[config.mk]
export PLATFORM = asap7
export DESIGN_NAME = sonar_tof_capture
export DESIGN_NICKNAME = d
export VERILOG_FILES = /design/src/rtl/sonar_tof_capture.sv
export SDC_FILE = /design/constraint.sdc
export NUM_CORES = 1
export LEC_CHECK = 0
export BUFFER_PORTS_ARGS = -buffer_cell BUFx2_ASAP7_75t_R
export CAP_MARGIN = 20
export CORE_MARGIN = 1.5
export CORE_UTILIZATION = 45
export CORNER = BC
export CTS_BUF_LIST = BUFx16f_ASAP7_75t_R
export DETAILED_ROUTE_END_ITERATION = 8
export PLACE_DENSITY = 0.74
export SYNTH_ARGS = -nofsm -noshare
export SYNTH_HDL_FRONTEND = slang
export SYNTH_SLANG_ARGS = --single-unit
[constraint.sdc]
# times in ps, capacitances in fF
create_clock -name wb_clk_i -period 710 [get_ports wb_clk_i]
set_input_delay 71 -clock wb_clk_i [delete_from_list [all_inputs] [get_ports wb_clk_i]]
set_output_delay 71 -clock wb_clk_i [all_outputs]
set_load 10 [all_outputs]
[src/rtl/sonar_tof_capture.sv]
// rtl/sonar_tof_capture.sv - time-of-flight capture of comparator edges into a bus-readable event FIFO
module sonar_tof_capture #(
    parameter int N_CH  = 10,
    parameter int TS_W  = 12,
    parameter int DEPTH = 8
) (
    input  logic            wb_clk_i,
    input  logic            wb_rst_i,
    input  logic            wb_valid_i,
    input  logic [3:0]      wbs_adr_i,
    input  logic [15:0]     wbs_dat_i,
    input  logic            wbs_strb_i,
    output logic            wbs_ack_o,
    output logic [15:0]     wbs_dat_o,
    input  logic            ce_pcm,
    input  logic            mclear,
    input  logic [N_CH-1:0] cmp,
    output logic            irq
);

    localparam int            AW        = (DEPTH > 1) ? $clog2(DEPTH) : 1;
    localparam logic [AW-1:0] PTR_ONE   = 1;
    localparam logic [TS_W-1:0] TS_ONE  = 1;
    localparam logic [TS_W-1:0] TS_MAX  = '1;
    localparam logic [3:0]    CNT_DEPTH = 4'(DEPTH);

    // Registered state and next-state values
    logic                 ack_q, ack_d;
    logic [15:0]          dat_q, dat_d;
    logic                 irq_q, irq_d;
    logic                 mclear_q;
    logic [N_CH-1:0]      cmp_r_q, cmp_p_q;
    logic [TS_W-1:0]      ts_q, ts_d;
    logic                 run_q, run_d;
    logic [N_CH-1:0]      armed_q, armed_d;
    logic [N_CH-1:0]      pend_q, pend_d;
    logic [TS_W-1:0]      hit_ts_q [N_CH];
    logic [N_CH-1:0]      ch_en_q, ch_en_d;
    logic [TS_W-1:0]      timeout_q, timeout_d;
    logic                 irq_en_q, irq_en_d;
    logic                 ovf_q, ovf_d;
    logic                 tout_q, tout_d;
    logic [AW-1:0]        wr_ptr_q, wr_ptr_d;
    logic [AW-1:0]        rd_ptr_q, rd_ptr_d;
    logic [3:0]           count_q, count_d;
    logic [15:0]          mem_q [DEPTH];

    // Combinational helpers
    logic                 acc_s, wr_s, rd_s;
    logic                 wr_ctrl_s, wr_chen_s, wr_fstat_s, wr_tmo_s;
    logic                 empty_s, full_s, pop_s, start_s, tick_s, timeout_evt_s;
    logic [TS_W-1:0]      ts_inc_s;
    logic [N_CH-1:0]      rise_s, hit_s;
    logic                 push_valid_s, do_push_s, ovf_set_s;
    logic [3:0]           push_ch_s;
    logic [TS_W-1:0]      push_ts_s;
    logic [N_CH-1:0]      push_onehot_s;
    logic [15:0]          push_word_s;
    logic [15:0]          rdata_s;
    logic                 unused_bits;

    assign acc_s      = wb_valid_i & ~ack_q;
    assign wr_s       = acc_s & wbs_strb_i;
    assign rd_s       = acc_s & ~wbs_strb_i;
    assign wr_ctrl_s  = wr_s & (wbs_adr_i == 4'd0);
    assign wr_chen_s  = wr_s & (wbs_adr_i == 4'd1);
    assign wr_fstat_s = wr_s & (wbs_adr_i == 4'd3);
    assign wr_tmo_s   = wr_s & (wbs_adr_i == 4'd5);

    assign empty_s    = (count_q == 4'd0);
    assign full_s     = (count_q == CNT_DEPTH);
    assign pop_s      = rd_s & (wbs_adr_i == 4'd4) & ~empty_s;

    assign start_s    = (mclear & ~mclear_q) | (wr_ctrl_s & wbs_dat_i[2]);
    assign tick_s     = run_q & ce_pcm;
    assign ts_inc_s   = ts_q + TS_ONE;
    // The measurement ends on the tick that reaches TIMEOUT (or finds ts already there);
    // the saturation guard keeps ts from wrapping when TIMEOUT was lowered below ts.
    assign timeout_evt_s = tick_s & ((ts_q == timeout_q) |
                                     ((ts_q != TS_MAX) & (ts_inc_s == timeout_q)));

    assign rise_s     = cmp_r_q & ~cmp_p_q;
    assign hit_s      = rise_s & armed_q & {N_CH{run_q}};

    // A full FIFO still accepts the push when a pop frees a slot in the same cycle
    assign do_push_s  = push_valid_s & (~full_s | pop_s);
    assign ovf_set_s  = push_valid_s & full_s & ~pop_s;
    assign push_word_s = 16'({push_ch_s, push_ts_s});

    assign unused_bits = &{1'b0, wbs_dat_i};

    assign wbs_ack_o  = ack_q;
    assign wbs_dat_o  = dat_q;
    assign irq        = irq_q;

    // Select the lowest-index pending channel for this cycle's push
    always_comb begin
        push_valid_s  = 1'b0;
        push_ch_s     = 4'd0;
        push_ts_s     = '0;
        push_onehot_s = '0;
        for (int i = N_CH - 1; i >= 0; i--) begin
            if (pend_q[i]) begin
                push_valid_s     = 1'b1;
                push_ch_s        = 4'(i);
                push_ts_s        = hit_ts_q[i];
                push_onehot_s    = '0;
                push_onehot_s[i] = 1'b1;
            end
        end
    end

    // Register read multiplexer
    always_comb begin
        rdata_s = 16'h0000;
        case (wbs_adr_i)
            4'd0:    rdata_s = {12'h000, tout_q, 1'b0, irq_en_q, run_q};
            4'd1:    rdata_s = 16'(ch_en_q);
            4'd2:    rdata_s = 16'(ts_q);
            4'd3:    rdata_s = {5'b00000, ovf_q, full_s, empty_s, 4'b0000, count_q};
            4'd4:    rdata_s = empty_s ? 16'hFFFF : mem_q[rd_ptr_q];
            4'd5:    rdata_s = 16'(timeout_q);
            default: rdata_s = 16'h0000;
        endcase
    end

    // Next-state logic for bus, measurement, capture and FIFO bookkeeping
    always_comb begin
        ack_d     = acc_s;
        dat_d     = rd_s ? rdata_s : 16'h0000;
        irq_d     = irq_en_q & (~empty_s | tout_q);

        ch_en_d   = wr_chen_s ? wbs_dat_i[N_CH-1:0] : ch_en_q;
        timeout_d = wr_tmo_s ? wbs_dat_i[TS_W-1:0] : timeout_q;
        irq_en_d  = wr_ctrl_s ? wbs_dat_i[1] : irq_en_q;

        ts_d      = ts_q;
        run_d     = run_q;
        armed_d   = armed_q & ~hit_s;
        tout_d    = tout_q;
        if (wr_ctrl_s && wbs_dat_i[3]) begin
            tout_d = 1'b0;
        end
        if (start_s) begin
            ts_d    = '0;
            run_d   = 1'b1;
            armed_d = ch_en_q;
            tout_d  = 1'b0;
        end else begin
            if (tick_s && (ts_q != timeout_q) && (ts_q != TS_MAX)) begin
                ts_d = ts_inc_s;
            end
            if (timeout_evt_s) begin
                run_d   = 1'b0;
                armed_d = '0;
                tout_d  = 1'b1;
            end
        end

        pend_d    = (pend_q & ~push_onehot_s) | hit_s;

        ovf_d     = ovf_q;
        if (wr_fstat_s && wbs_dat_i[10]) begin
            ovf_d = 1'b0;
        end
        if (ovf_set_s) begin
            ovf_d = 1'b1;
        end

        wr_ptr_d  = do_push_s ? (wr_ptr_q + PTR_ONE) : wr_ptr_q;
        rd_ptr_d  = pop_s ? (rd_ptr_q + PTR_ONE) : rd_ptr_q;
        count_d   = count_q + {3'b000, do_push_s} - {3'b000, pop_s};
    end

    // State registers with asynchronous reset
    always_ff @(posedge wb_clk_i or posedge wb_rst_i) begin
        if (wb_rst_i) begin
            ack_q     <= 1'b0;
            dat_q     <= 16'h0000;
            irq_q     <= 1'b0;
            mclear_q  <= 1'b0;
            cmp_r_q   <= '0;
            cmp_p_q   <= '0;
            ts_q      <= '0;
            run_q     <= 1'b0;
            armed_q   <= '0;
            pend_q    <= '0;
            ch_en_q   <= '1;
            timeout_q <= '1;
            irq_en_q  <= 1'b0;
            ovf_q     <= 1'b0;
            tout_q    <= 1'b0;
            wr_ptr_q  <= '0;
            rd_ptr_q  <= '0;
            count_q   <= 4'd0;
        end else begin
            ack_q     <= ack_d;
            dat_q     <= dat_d;
            irq_q     <= irq_d;
            mclear_q  <= mclear;
            cmp_r_q   <= cmp;
            cmp_p_q   <= cmp_r_q;
            ts_q      <= ts_d;
            run_q     <= run_d;
            armed_q   <= armed_d;
            pend_q    <= pend_d;
            ch_en_q   <= ch_en_d;
            timeout_q <= timeout_d;
            irq_en_q  <= irq_en_d;
            ovf_q     <= ovf_d;
            tout_q    <= tout_d;
            wr_ptr_q  <= wr_ptr_d;
            rd_ptr_q  <= rd_ptr_d;
            count_q   <= count_d;
        end
    end

    // Per-channel hit timestamps latched on an armed rising edge
    always_ff @(posedge wb_clk_i or posedge wb_rst_i) begin
        if (wb_rst_i) begin
            for (int i = 0; i < N_CH; i++) begin
                hit_ts_q[i] <= '0;
            end
        end else begin
            for (int i = 0; i < N_CH; i++) begin
                if (hit_s[i]) begin
                    hit_ts_q[i] <= ts_q;
                end
            end
        end
    end

    // Event storage; validity is tracked by the pointers and count
    always_ff @(posedge wb_clk_i) begin
        if (do_push_s) begin
            mem_q[wr_ptr_q] <= push_word_s;
        end
    end

endmodule

==> impl_metrics.ini, run 1 <==
[timing]
fin_hold_ws_ps = 9.187
max_slew_margin_pct = 22.40
grt_setup_unrepaired = no
period_share_pct = 66.45
fin_setup_tns_ps = 0
max_slew.worst_pin.slew_ps = 248.3
period_minus_slack_ps = 471.8
setup_ws_ps = 238.2
setup_viol = 0
clock.fmax_mhz = 2120
skew_ps = 6.380
slew_viol_final = 0
hold_viol_final = 0

[power]
p_total_mw = 3.405
swShare_pct = 36.45
powerDensity_nw_per_um2 = 12120
p_leak_nw = 143.5
ir_worst_vdd_uv = 4221
power_frac_seq_pct = 40.3
p_int_mw = 2.164
p_clk_share_pct = 15.1
p_sw_mw = 1.241
comb_power_share_pct = 44.6

[grt]
grt_pass1_vias = 15440
grt_max_degree = 131
grt_overflow_total = 0
grt_pass1_wl_mm = 8.510
grt_util_all_layers_pct = 8.857

[synth]
synth_comb_area_leader = compound AO/OA/AOI/OAI gates
synth.distinct_cells = 42
synth_compound_area_share_pct = 27.08
yosys.area_share.xor_xnor_pct = 1.818
synth_fa_ha_area_share_pct = 0.07714
avgSynthCellArea_um2 = 0.1442
synth_simple_gate_area_share_pct = 17.54
synth_area_um2 = 264.6
yosysSeqAreaShare_pct = 46.63
synth_seq_cells = 355
ys.warnings.count = 1
synthCells = 1835

[critical_path]
path_delay_family = simple AND/OR/NAND/NOR gates
crit_path_start_kind = flop
cp_slowest_cell = DFFASRHQNx1
crit-reg2reg-launch = pend_q[2]$_DFF_PP0_
critPathCaptureType = flop
r2r_end = mem_q[7][12]$_DFFE_PP_
cp_max_fo = 29
path_buf_inv = 1
r2r_slack_ps = 238
cp-startpoint = pend_q[2]$_DFF_PP0_
cp.depth = 7
cp.required_ps = 758
crit_chain = AND4x2, AND5x2, AOI211x1, BUFx3, NAND2x1, AND2x2, AO31x2
slowest_delay_ps = 114
reg2reg_depth = 7
worst-setup-path-type = flop to flop
arrival_ps = 520

[route]
drt_first_pass_iters = 4
drc = 0
wl_m4_um = 625
antenna_left = 0
vias = 17480
via_per_inst = 7.994
wl_per_cell_um = 2.562
drtIter0Drc = 424
drt-m2-wl_mm = 2.036
wirelength_mm = 5.603
dr_wl_m3_mm = 2.861

[cells_and_area]
fin_util_pct = 48.32
final_net_count = 2039
layout_common_cells = NAND2x1, DFFASRHQNx1, TIEHIx1
fillCellCount = 2711
final_common_cell = NAND2x1
syn_to_final_growth_pct = 6.166
n_antenna_cell = 0
drive_above_1_share_pct = 28.27

[placed_design]
gp_congestion = 0.5775
port_buffers = 49
place_hpwl_mm = 3.735
pre_cts_ws_ps = 257.9

[min_path]
hold_path_end = cmp_r_q[2]$_DFF_PP0_
hold_class = primary input to flop
hold_start = cmp[2]
whs_path_depth = 1

[floorplan]
die_w_um = 27.25
ioPinCount = 54
die_h_um = 27.25
row_count = 89
initial_core_util_pct = 45.52
dieArea_um2 = 742.5
core_um2 = 581.3

[outcome]
run_status = finished, final reports clean

[clock_network]
h-tree-depth = 1
cts_root_buf = BUFx16f
hold_buffers = 0
cts.sinks = 355
insertion_delay_ps = 59
cts_max_path_buffers = 3
cts_tree = done
cts_made_buffers = 19
cts_resized = 0
cts.clk_slew.worst_paths_ps = 15
cts_setup_buffers = 0

[flow_run]
cap_violations = 0
[Yosys cell counts (all sizes together)]
library cell | count | share of area, %
AO211 | 11 | 0.97
NAND3 | 5 | 0.35
AND2 | 100 | 3.3
OAI21 | 45 | 2.0
XOR2 | 8 | 0.48
AO221 | 1 | 0.055
NOR3 | 2 | 0.12
DFFASRHQN | 227 | 33
AND3 | 18 | 0.60
AOI21 | 72 | 3.2
OR2 | 10 | 0.33
BUF | 139 | 4.0
NOR2 | 38 | 1.3
OR3 | 36 | 1.2
OA222 | 11 | 0.73
OAI22 | 15 | 0.83
AND4 | 28 | 1.1
AO22 | 5 | 0.25
OA21 | 209 | 8.1
AO21 | 133 | 4.4
AOI22 | 13 | 0.72
AO32 | 1 | 0.044
OR4 | 33 | 1.3
XNOR2 | 22 | 1.3
FA | 1 | 0.077
AND5 | 1 | 0.11
OA22 | 3 | 0.17
DFFHQN | 128 | 14
OR5 | 3 | 0.13
TIEHI | 1 | 0.017
NAND2 | 234 | 7.8
INV | 175 | 2.9
AO31 | 20 | 1.8
AOI211 | 5 | 0.33
OA211 | 82 | 3.6
[routing by layer]
| layer | up-vias | share of wire [%] | track usage (%) |
|---|---|---|---|
| M3 | 1194 | 51 | 18.83 |
| M2 | 9890 | 36 | 21.77 |
| M7 | - | 0 | 0 |
| M4 | 85 | 11 | 1.604 |
| M6 | 0 | 0 | 0 |
| M1 | 6311 | - | - |
| M5 | 2 | 1.4 | 0.7451 |
[cell families after synthesis]
group | count (synthesis)
adders and majority gates | 1
DFF | 355
xor gates and xnor gates | 30
buffers and inverters | 314
other | 1
and+or+nand+nor | 508
AOI/OAI and AO/OA | 626
[power groups by stage]
stage               Sequential [mW]  Combinational, mW  Clock (mW)
detailed placement             1.39               1.50           0
floorplan                      1.33               1.41           0
global route                   1.39               1.58       0.533
global placement               1.39               1.49           0
finish                         1.37               1.52       0.513
CTS                            1.37               1.51       0.514
[through the flow]
stage	cell area, um2	instances
final	280.9	2187
after global routing	280.9	2187
after CTS	280.9	2187
after detailed placement	274.0	2159
after global placement	273.7	2158
after floorplan	274.5	2061
[sequential cells by signal (all words and copies together), names as in the netlist, 3 cells and up]
signal / flops
wr_ptr_q: 3
count_q: 4
ch_en_q: 10
pend_q: 10
hit_ts_q: 120
mem_q: 128
wbs_dat_o: 16
cmp_p_q: 10
timeout_q: 12
rd_ptr_q: 3
cmp_r_q: 10
ts_q: 12
armed_q: 10
[cell type report]
| cell class | instances | area (um2) | area share (%) |
|---|---|---|---|
| clock buffer | 19 | 6.094 | 2.169 |
| sequential | 355 | 123.4 | 43.92 |
| tap | 178 | 5.190 | 1.848 |
| timing repair buffer | 59 | 4.797 | 1.707 |
| multi-input combinational | 1165 | 123.1 | 43.81 |
| inverter | 175 | 7.684 | 2.735 |
| tie | 227 | 9.929 | 3.534 |
| clock inverter | 9 | 0.7873 | 0.2803 |
[worst max path at each step]
stage,to,slack [ps]
6_report,mem_q[7][12]$_DFFE_PP_,238
5_1_grt,mem_q[7][12]$_DFFE_PP_,240
4_1_cts,mem_q[7][12]$_DFFE_PP_,259
3_5_place_dp,mem_q[7][12]$_DFFE_PP_,258
3_3_place_gp,mem_q[7][12]$_DFFE_PP_,260
2_1_floorplan,ch_en_q[0]$_DFFE_PP1P_,28
Power figures use the tool's default switching activity.
==> run 2: changes to the inputs <==
--- a/config.mk
+++ b/config.mk
@@ -5,6 +5,7 @@
 export SDC_FILE = /design/constraint.sdc
 export NUM_CORES = 1
 export LEC_CHECK = 0
+export ABC_AREA = 1
 export BUFFER_PORTS_ARGS = -buffer_cell BUFx2_ASAP7_75t_R
 export CAP_MARGIN = 20
 export CORE_MARGIN = 1.5
@@ -12,7 +13,7 @@
 export CORNER = BC
 export CTS_BUF_LIST = BUFx16f_ASAP7_75t_R
 export DETAILED_ROUTE_END_ITERATION = 8
-export PLACE_DENSITY = 0.74
+export PLACE_DENSITY = 0.76
 export SYNTH_ARGS = -nofsm -noshare
 export SYNTH_HDL_FRONTEND = slang
 export SYNTH_SLANG_ARGS = --single-unit
==> constraint.sdc (replaced) <==
# times in ps, capacitances in fF
create_clock -name wb_clk_i -period 399 [get_ports wb_clk_i]
set_input_delay 39.9 -clock wb_clk_i [delete_from_list [all_inputs] [get_ports wb_clk_i]]
set_output_delay 39.9 -clock wb_clk_i [all_outputs]
set_load 10 [all_outputs]
==> run 2 against run 1 <==
- total power is 48% higher
- critical path depth is 5 higher
- design area is 1.1% higher
- die area is 0.93% lower
- via count is 0.49% lower
- synthesized cell count is 2.3% higher
- clock power is 97% higher
- clock-buffer cell count is 3 higher
- largest power group is now registers
- non-clock buffer count is 56 higher
- wire length is 0.41% lower
- global-route usage is 0.24 points higher
==> impl_metrics.ini, run 2 <==
[clock_network]
insertion_delay_ps = 61
cts_tree = done
hold_buffers = 32
cts_max_path_buffers = 3
cts.clk_slew.worst_paths_ps = 14
cts_setup_buffers = 0
cts.sinks = 355
h-tree-depth = 1
cts_made_buffers = 19
cts_root_buf = BUFx16f
cts_resized = 0

[cells_and_area]
largest_reg_flops = 128
fillCellCount = 2645
n_antenna_cell = 0
syn_to_final_growth_pct = 8.492
fin_util_pct = 49.64
final_net_count = 2153
multiInputGateArea_um2 = 118.7
layout_common_cells = AO21x1, DFFASRHQNx1, TIEHIx1
final_common_cell = AO21x1
registers.top_by_ff_count = mem_q
drive_above_1_share_pct = 17.81
seq_area_um2 = 123.4
final_cell_count_no_fill = 2304
final_cell_area_um2 = 284.1

[critical_path]
crit_chain = BUFx3, AND2x2, NAND2x1, OR2x2, NOR2x2, NAND2x2, NAND2x2, NOR2x2, NAND2x1, INVx2, NOR2x1, AO21x1
path_delay_family = simple AND/OR/NAND/NOR gates
reg2reg_depth = 12
crit_path_start_kind = flop
endpoint = mem_q[0][15]$_DFFE_PP_
r2r_slack_ps = 66
arrival_ps = 383
slowest_delay_ps = 56
worst-setup-path-type = flop to flop
r2r_end = mem_q[0][15]$_DFFE_PP_
cp.required_ps = 449
cp_max_fo = 19
cp_slowest_cell = INVx2
path_buf_inv = 2
crit-reg2reg-launch = pend_q[1]$_DFF_PP0_
cp-startpoint = pend_q[1]$_DFF_PP0_
cp.depth = 12
critPathCaptureType = flop

[placed_design]
place_inst = 2239
gp_congestion = 0.5689
placedInstanceArea_um2 = 273.4
place_hpwl_mm = 3.890
port_buffers = 49

[outcome]
run_status = finished, final reports clean

[flow_run]
cap_violations = 0

[synth]
yosysTopAreaCell = DFFASRHQNx1
ys_top_cells_by_area = DFFASRHQNx1, DFFHQNx1, AO21x1, AOI21x1, NOR2x1
synth_seq_cells = 355
synth_area_um2 = 261.8
synth.distinct_cells = 41
synthCells = 1878
synthFlopType = DFFASRHQNx1
netlist_top_cells_count = AO21x1, DFFASRHQNx1, INVx1
ys.warnings.count = 1
async_flop_share_pct = 63.94
synth.top_cell.area_share_pct = 32.86
avgSynthCellArea_um2 = 0.1394
yosysSeqAreaShare_pct = 47.12
synth.most_common_cell = AO21x1

[min_path]
hold_start = cmp[5]
hold_class = primary input to flop

[timing]
skew_ps = 9.501
max_slew.worst_pin.slew_ps = 273.2
period_minus_slack_ps = 333.1
period_share_pct = 83.49
grt_setup_unrepaired = no
setup_viol = 0
hold_viol_final = 0
max_slew_margin_pct = 14.62
fin_setup_tns_ps = 0
clock.fmax_mhz = 3002
slew_viol_final = 0

[grt]
grt_pass1_wl_mm = 8.663
grt_max_degree = 72
grt_util_all_layers_pct = 9.098
grt_overflow_total = 0
grt_pass1_vias = 15580

[route]
wirelength_mm = 5.580
wl_per_cell_um = 2.422
via_per_inst = 7.551
drc = 0
antenna_left = 0
drt_first_pass_iters = 4
drtIter0Drc = 399
vias = 17400

[floorplan]
dieArea_um2 = 735.6
core_um2 = 572.2
die_w_um = 27.12
die_h_um = 27.12
row_count = 88
initial_core_util_pct = 45.76
ioPinCount = 54

[power]
powerDensity_nw_per_um2 = 17750
power_frac_seq_pct = 41.3
p_int_mw = 3.232
ir_worst_vdd_uv = 6112
p_sw_mw = 1.812
p_total_mw = 5.044
swShare_pct = 35.92
p_clk_share_pct = 20.0
comb_power_share_pct = 38.7
p_leak_nw = 148.6
==> run 2: cell types whose count changed after synthesis, sizes merged, moves of 21 or more <==
cell / delta
OR4: -23
OA21: -164
OR3: -21
NOR2: +171
AO21: +206
OAI21: +36
OA211: -68
AOI21: +85
NAND2: -160
INV: +40
==> run 2: kinds of logic after synthesis <==
| group | after synthesis | share of synthesized area [%] |
|---|---|---|
| compound gates | 680 | 26.71 |
| xor+xnor | 32 | 1.960 |
| fa+ha+maj | 1 | 0.07796 |
| buf+inv | 339 | 7.545 |
| flops | 355 | 47.12 |
| other cells | 1 | 0.01670 |
| simple gates | 470 | 16.58 |
==> run 2: layout make-up <==
cell class / instances / area share [%]
tap: 176 / 1.807
clock buffer: 22 / 2.484
tie: 227 / 3.495
sequential: 355 / 43.43
inverter: 215 / 3.377
multi-input combinational: 1183 / 41.77
timing repair buffer: 115 / 3.167
clock inverter: 11 / 0.4670
==> run 2: per-stage QoR <==
| step | hold slack [ps] | setup slack (ps) |
|---|---|---|
| CTS | 0.08647 | 74.98 |
| global route | 0.6077 | 53.17 |
| floorplan | 29.93 | 49.85 |
| finish | 3.826 | 65.86 |
| detailed placement | 33.98 | 46.70 |
| global placement | 33.35 | 53.21 |
==> run 2: worst min-delay path by stage <==
stage / end / slack, ps / cells after the start
6_report: cmp_r_q[5]$_DFF_PP0_ / 4 / 3
5_1_grt: cmp_r_q[5]$_DFF_PP0_ / 0.6 / 3
4_1_cts: mclear_q$_DFF_PP0_ / 0.09 / 3
3_5_place_dp: cmp_p_q[3]$_DFF_PP0_ / 34 / 1
3_3_place_gp: cmp_p_q[3]$_DFF_PP0_ / 33 / 1
2_1_floorplan: cmp_r_q[0]$_DFF_PP0_ / 30 / 0
==> run 2: worst min-delay path: stages <==
cell,delay (ps)
BUFx2,11
BUFx2,12
BUFx2,12
==> run 2: layer usage <==
metal | global-route usage, % | routed length [um]
M2 | 22.41 | 1991
M3 | 18.96 | 2813
M4 | 1.652 | 685
M5 | 1.129 | 90
M6 | 0 | 0
M7 | 0 | 0
==> run 2: power groups by stage <==
| stage | Clock (mW) | Sequential [mW] | Combinational (mW) |
|---|---|---|---|
| after detailed placement | 0 | 2.11 | 1.93 |
| after global routing | 1.05 | 2.10 | 2.04 |
| final | 1.01 | 2.08 | 1.95 |
| after floorplan | 0 | 2.08 | 1.79 |
| after CTS | 1.01 | 2.08 | 1.95 |
| after global placement | 0 | 2.11 | 1.91 |
==> run 3: changes to the inputs <==
--- a/config.mk
+++ b/config.mk
@@ -13,7 +13,7 @@
 export CORNER = BC
 export CTS_BUF_LIST = BUFx16f_ASAP7_75t_R
 export DETAILED_ROUTE_END_ITERATION = 8
-export PLACE_DENSITY = 0.76
+export PLACE_DENSITY = 0.74
 export SYNTH_ARGS = -nofsm -noshare
 export SYNTH_HDL_FRONTEND = slang
 export SYNTH_SLANG_ARGS = --single-unit
==> constraint.sdc (replaced) <==
# times in ps, capacitances in fF
create_clock -name wb_clk_i -period 340 [get_ports wb_clk_i]
set_input_delay 34 -clock wb_clk_i [delete_from_list [all_inputs] [get_ports wb_clk_i]]
set_output_delay 34 -clock wb_clk_i [all_outputs]
set_load 10 [all_outputs]
==> run 3 against run 2 <==
- the flow now finishes with violations (slew limit)
- non-clock buffer count increased by 37
- worst setup slack got worse by 11 ps
- final cell count increased by 1.7%
- combinational power increased by 19%
- clock skew increased by 0.29 ps
- via count increased by 1.3%
- hold slack got worse by 0.13 ps
- clock power increased by 16%
- critical path type unchanged
==> impl_metrics.ini, run 3 (synthesized netlist as in run 2, its figures left out) <==
[outcome]
run_status = finished, violations left
violations = slew limit

[grt]
grt_pass1_vias = 15940
grt_overflow_total = 0
grt_max_degree = 74
grt_util_all_layers_pct = 9.264
grt_pass1_wl_mm = 8.842

[floorplan]
die_w_um = 27.12
row_count = 88
core_um2 = 572.2
initial_core_util_pct = 45.76
die_h_um = 27.12
dieArea_um2 = 735.6
ioPinCount = 54

[timing]
hold_viol_final = 0
clock.fmax_mhz = 3505
max_slew_margin_pct = -4.082
skew_ps = 9.792
period_share_pct = 83.91
setup_ws_ps = 54.71
slew_viol_final = 23
max_slew.worst_pin.slew_ps = 333.1
setup_viol = 0
grt_setup_unrepaired = no
fin_setup_tns_ps = 0
period_minus_slack_ps = 285.3

[placed_design]
gp_congestion = 0.5607
place_hpwl_mm = 3.943
port_buffers = 49
pre_cts_ws_ps = 61.43
place_inst = 2260

[clock_network]
cts_tree = done
cts_resized = 0
cts.clk_slew.worst_paths_ps = 15
insertion_delay_ps = 63
cts_max_path_buffers = 3
cts_root_buf = BUFx16f
cts_made_buffers = 20
h-tree-depth = 1
cts.sinks = 355

[cells_and_area]
final_cell_count_no_fill = 2344
n_antenna_cell = 0
registers.top_by_ff_count = mem_q
syn_to_final_growth_pct = 9.561
layout_common_cells = AO21x1, DFFASRHQNx1, TIEHIx1
final_common_cell = AO21x1
final_net_count = 2191
drive_above_1_share_pct = 19.10
largest_reg_flops = 128

[critical_path]
path_buf_inv = 1
worst-setup-path-type = flop to flop
crit_path_start_kind = flop
path_delay_family = simple AND/OR/NAND/NOR gates
crit_chain = AND2x2, NAND2x1, OR2x2, NOR2x2, NAND2x2, NAND2x2, NOR2x2, NAND2x2, NOR2x2, BUFx3, AOI21x1
cp_max_fo = 14
arrival_ps = 329
critPathCaptureType = flop
cp.required_ps = 383
slowest_delay_ps = 53
cp_slowest_cell = DFFASRHQNx1

[route]
vias = 17630
antenna_left = 0
drt_first_pass_iters = 4
wirelength_mm = 5.725
drc = 0
drtIter0Drc = 421
via_per_inst = 7.519
wl_per_cell_um = 2.442

[flow_run]
cap_violations = 0

[power]
ir_worst_vdd_uv = 9218
powerDensity_nw_per_um2 = 20670
p_leak_nw = 151.9
p_total_mw = 5.931

[min_path]
hold_class = primary input to flop
## run 3: where the power goes
part,total [mW],internal [mW],switching [mW]
registers,2.44,2.13,0.304
clock network,1.17,0.585,0.587
logic,2.32,1.06,1.26
total,5.93,3.78,2.15
## run 3: layout make-up
class                           count  area [um2]
Fill cell                        2730       285.4
Sequential cell                   355       123.4
Multi-Input combinational cell   1183       118.7
Timing Repair Buffer              152       12.17
Tie cell                          227       9.929
Inverter                          215       9.594
Clock buffer                       21       6.736
Tap cell                          176       5.132
Clock inverter                     15       1.268
## run 3: through the flow
| step | hold WS [ps] | util, % | cell area (um2) |
|---|---|---|---|
| finish | 3.700 | 50.13 | 286.9 |
| detailed placement | 33.75 | 48.12 | 275.4 |
| CTS | 0.7377 | 50.13 | 286.9 |
| global route | 1.425 | 50.13 | 286.9 |
| floorplan | 24.03 | - | 271.8 |
| global placement | 33.85 | 48.12 | 275.4 |
## run 3: worst paths after layout
path	slack [ps]	depth (start not counted)	endpoint	startpoint
hold reg to reg	29	1	cmp_p_q[3]$_DFF_PP0_	cmp_r_q[3]$_DFF_PP0_
max in group asynchronous	178	4	hit_ts_q[100]$_DFFE_PP0P_	wb_rst_i
setup / recovery	55	11	mem_q[3][1]$_DFFE_PP_	pend_q[6]$_DFF_PP0_
min in group asynchronous	15	3	hit_ts_q[99]$_DFFE_PP0P_	wb_rst_i
hold / removal	4	3	timeout_q[9]$_DFFE_PP1P_	wbs_dat_i[9]
setup reg to reg	55	11	mem_q[3][1]$_DFFE_PP_	pend_q[6]$_DFF_PP0_
## run 3: layer usage
layer  wire length [um]  up-vias  track usage [%]
M1                    -     6463                -
M7                    0        -                0
M6                    0        0                0
M5                   83        0            1.031
M2                 2037     9879            22.46
M3                 2891     1213            19.49
M4                  712       70            1.930
## run 3: worst reg2reg max path: stages, from the launching register on
cell	delay (ps)
DFFASRHQNx1	53
AND2x2	20
NAND2x1	8
OR2x2	22
NOR2x2	15
NAND2x2	12
NAND2x2	18
NOR2x2	27
NAND2x2	21
NOR2x2	31
BUFx3	32
AOI21x1	10
## run 3: what timing repair did
| action | in CTS | in global routing |
|---|---|---|
| hold endpoints to repair | 27 | 0 |
| setup buffers | 0 | 0 |
| hold buffers | 48 | 0 |
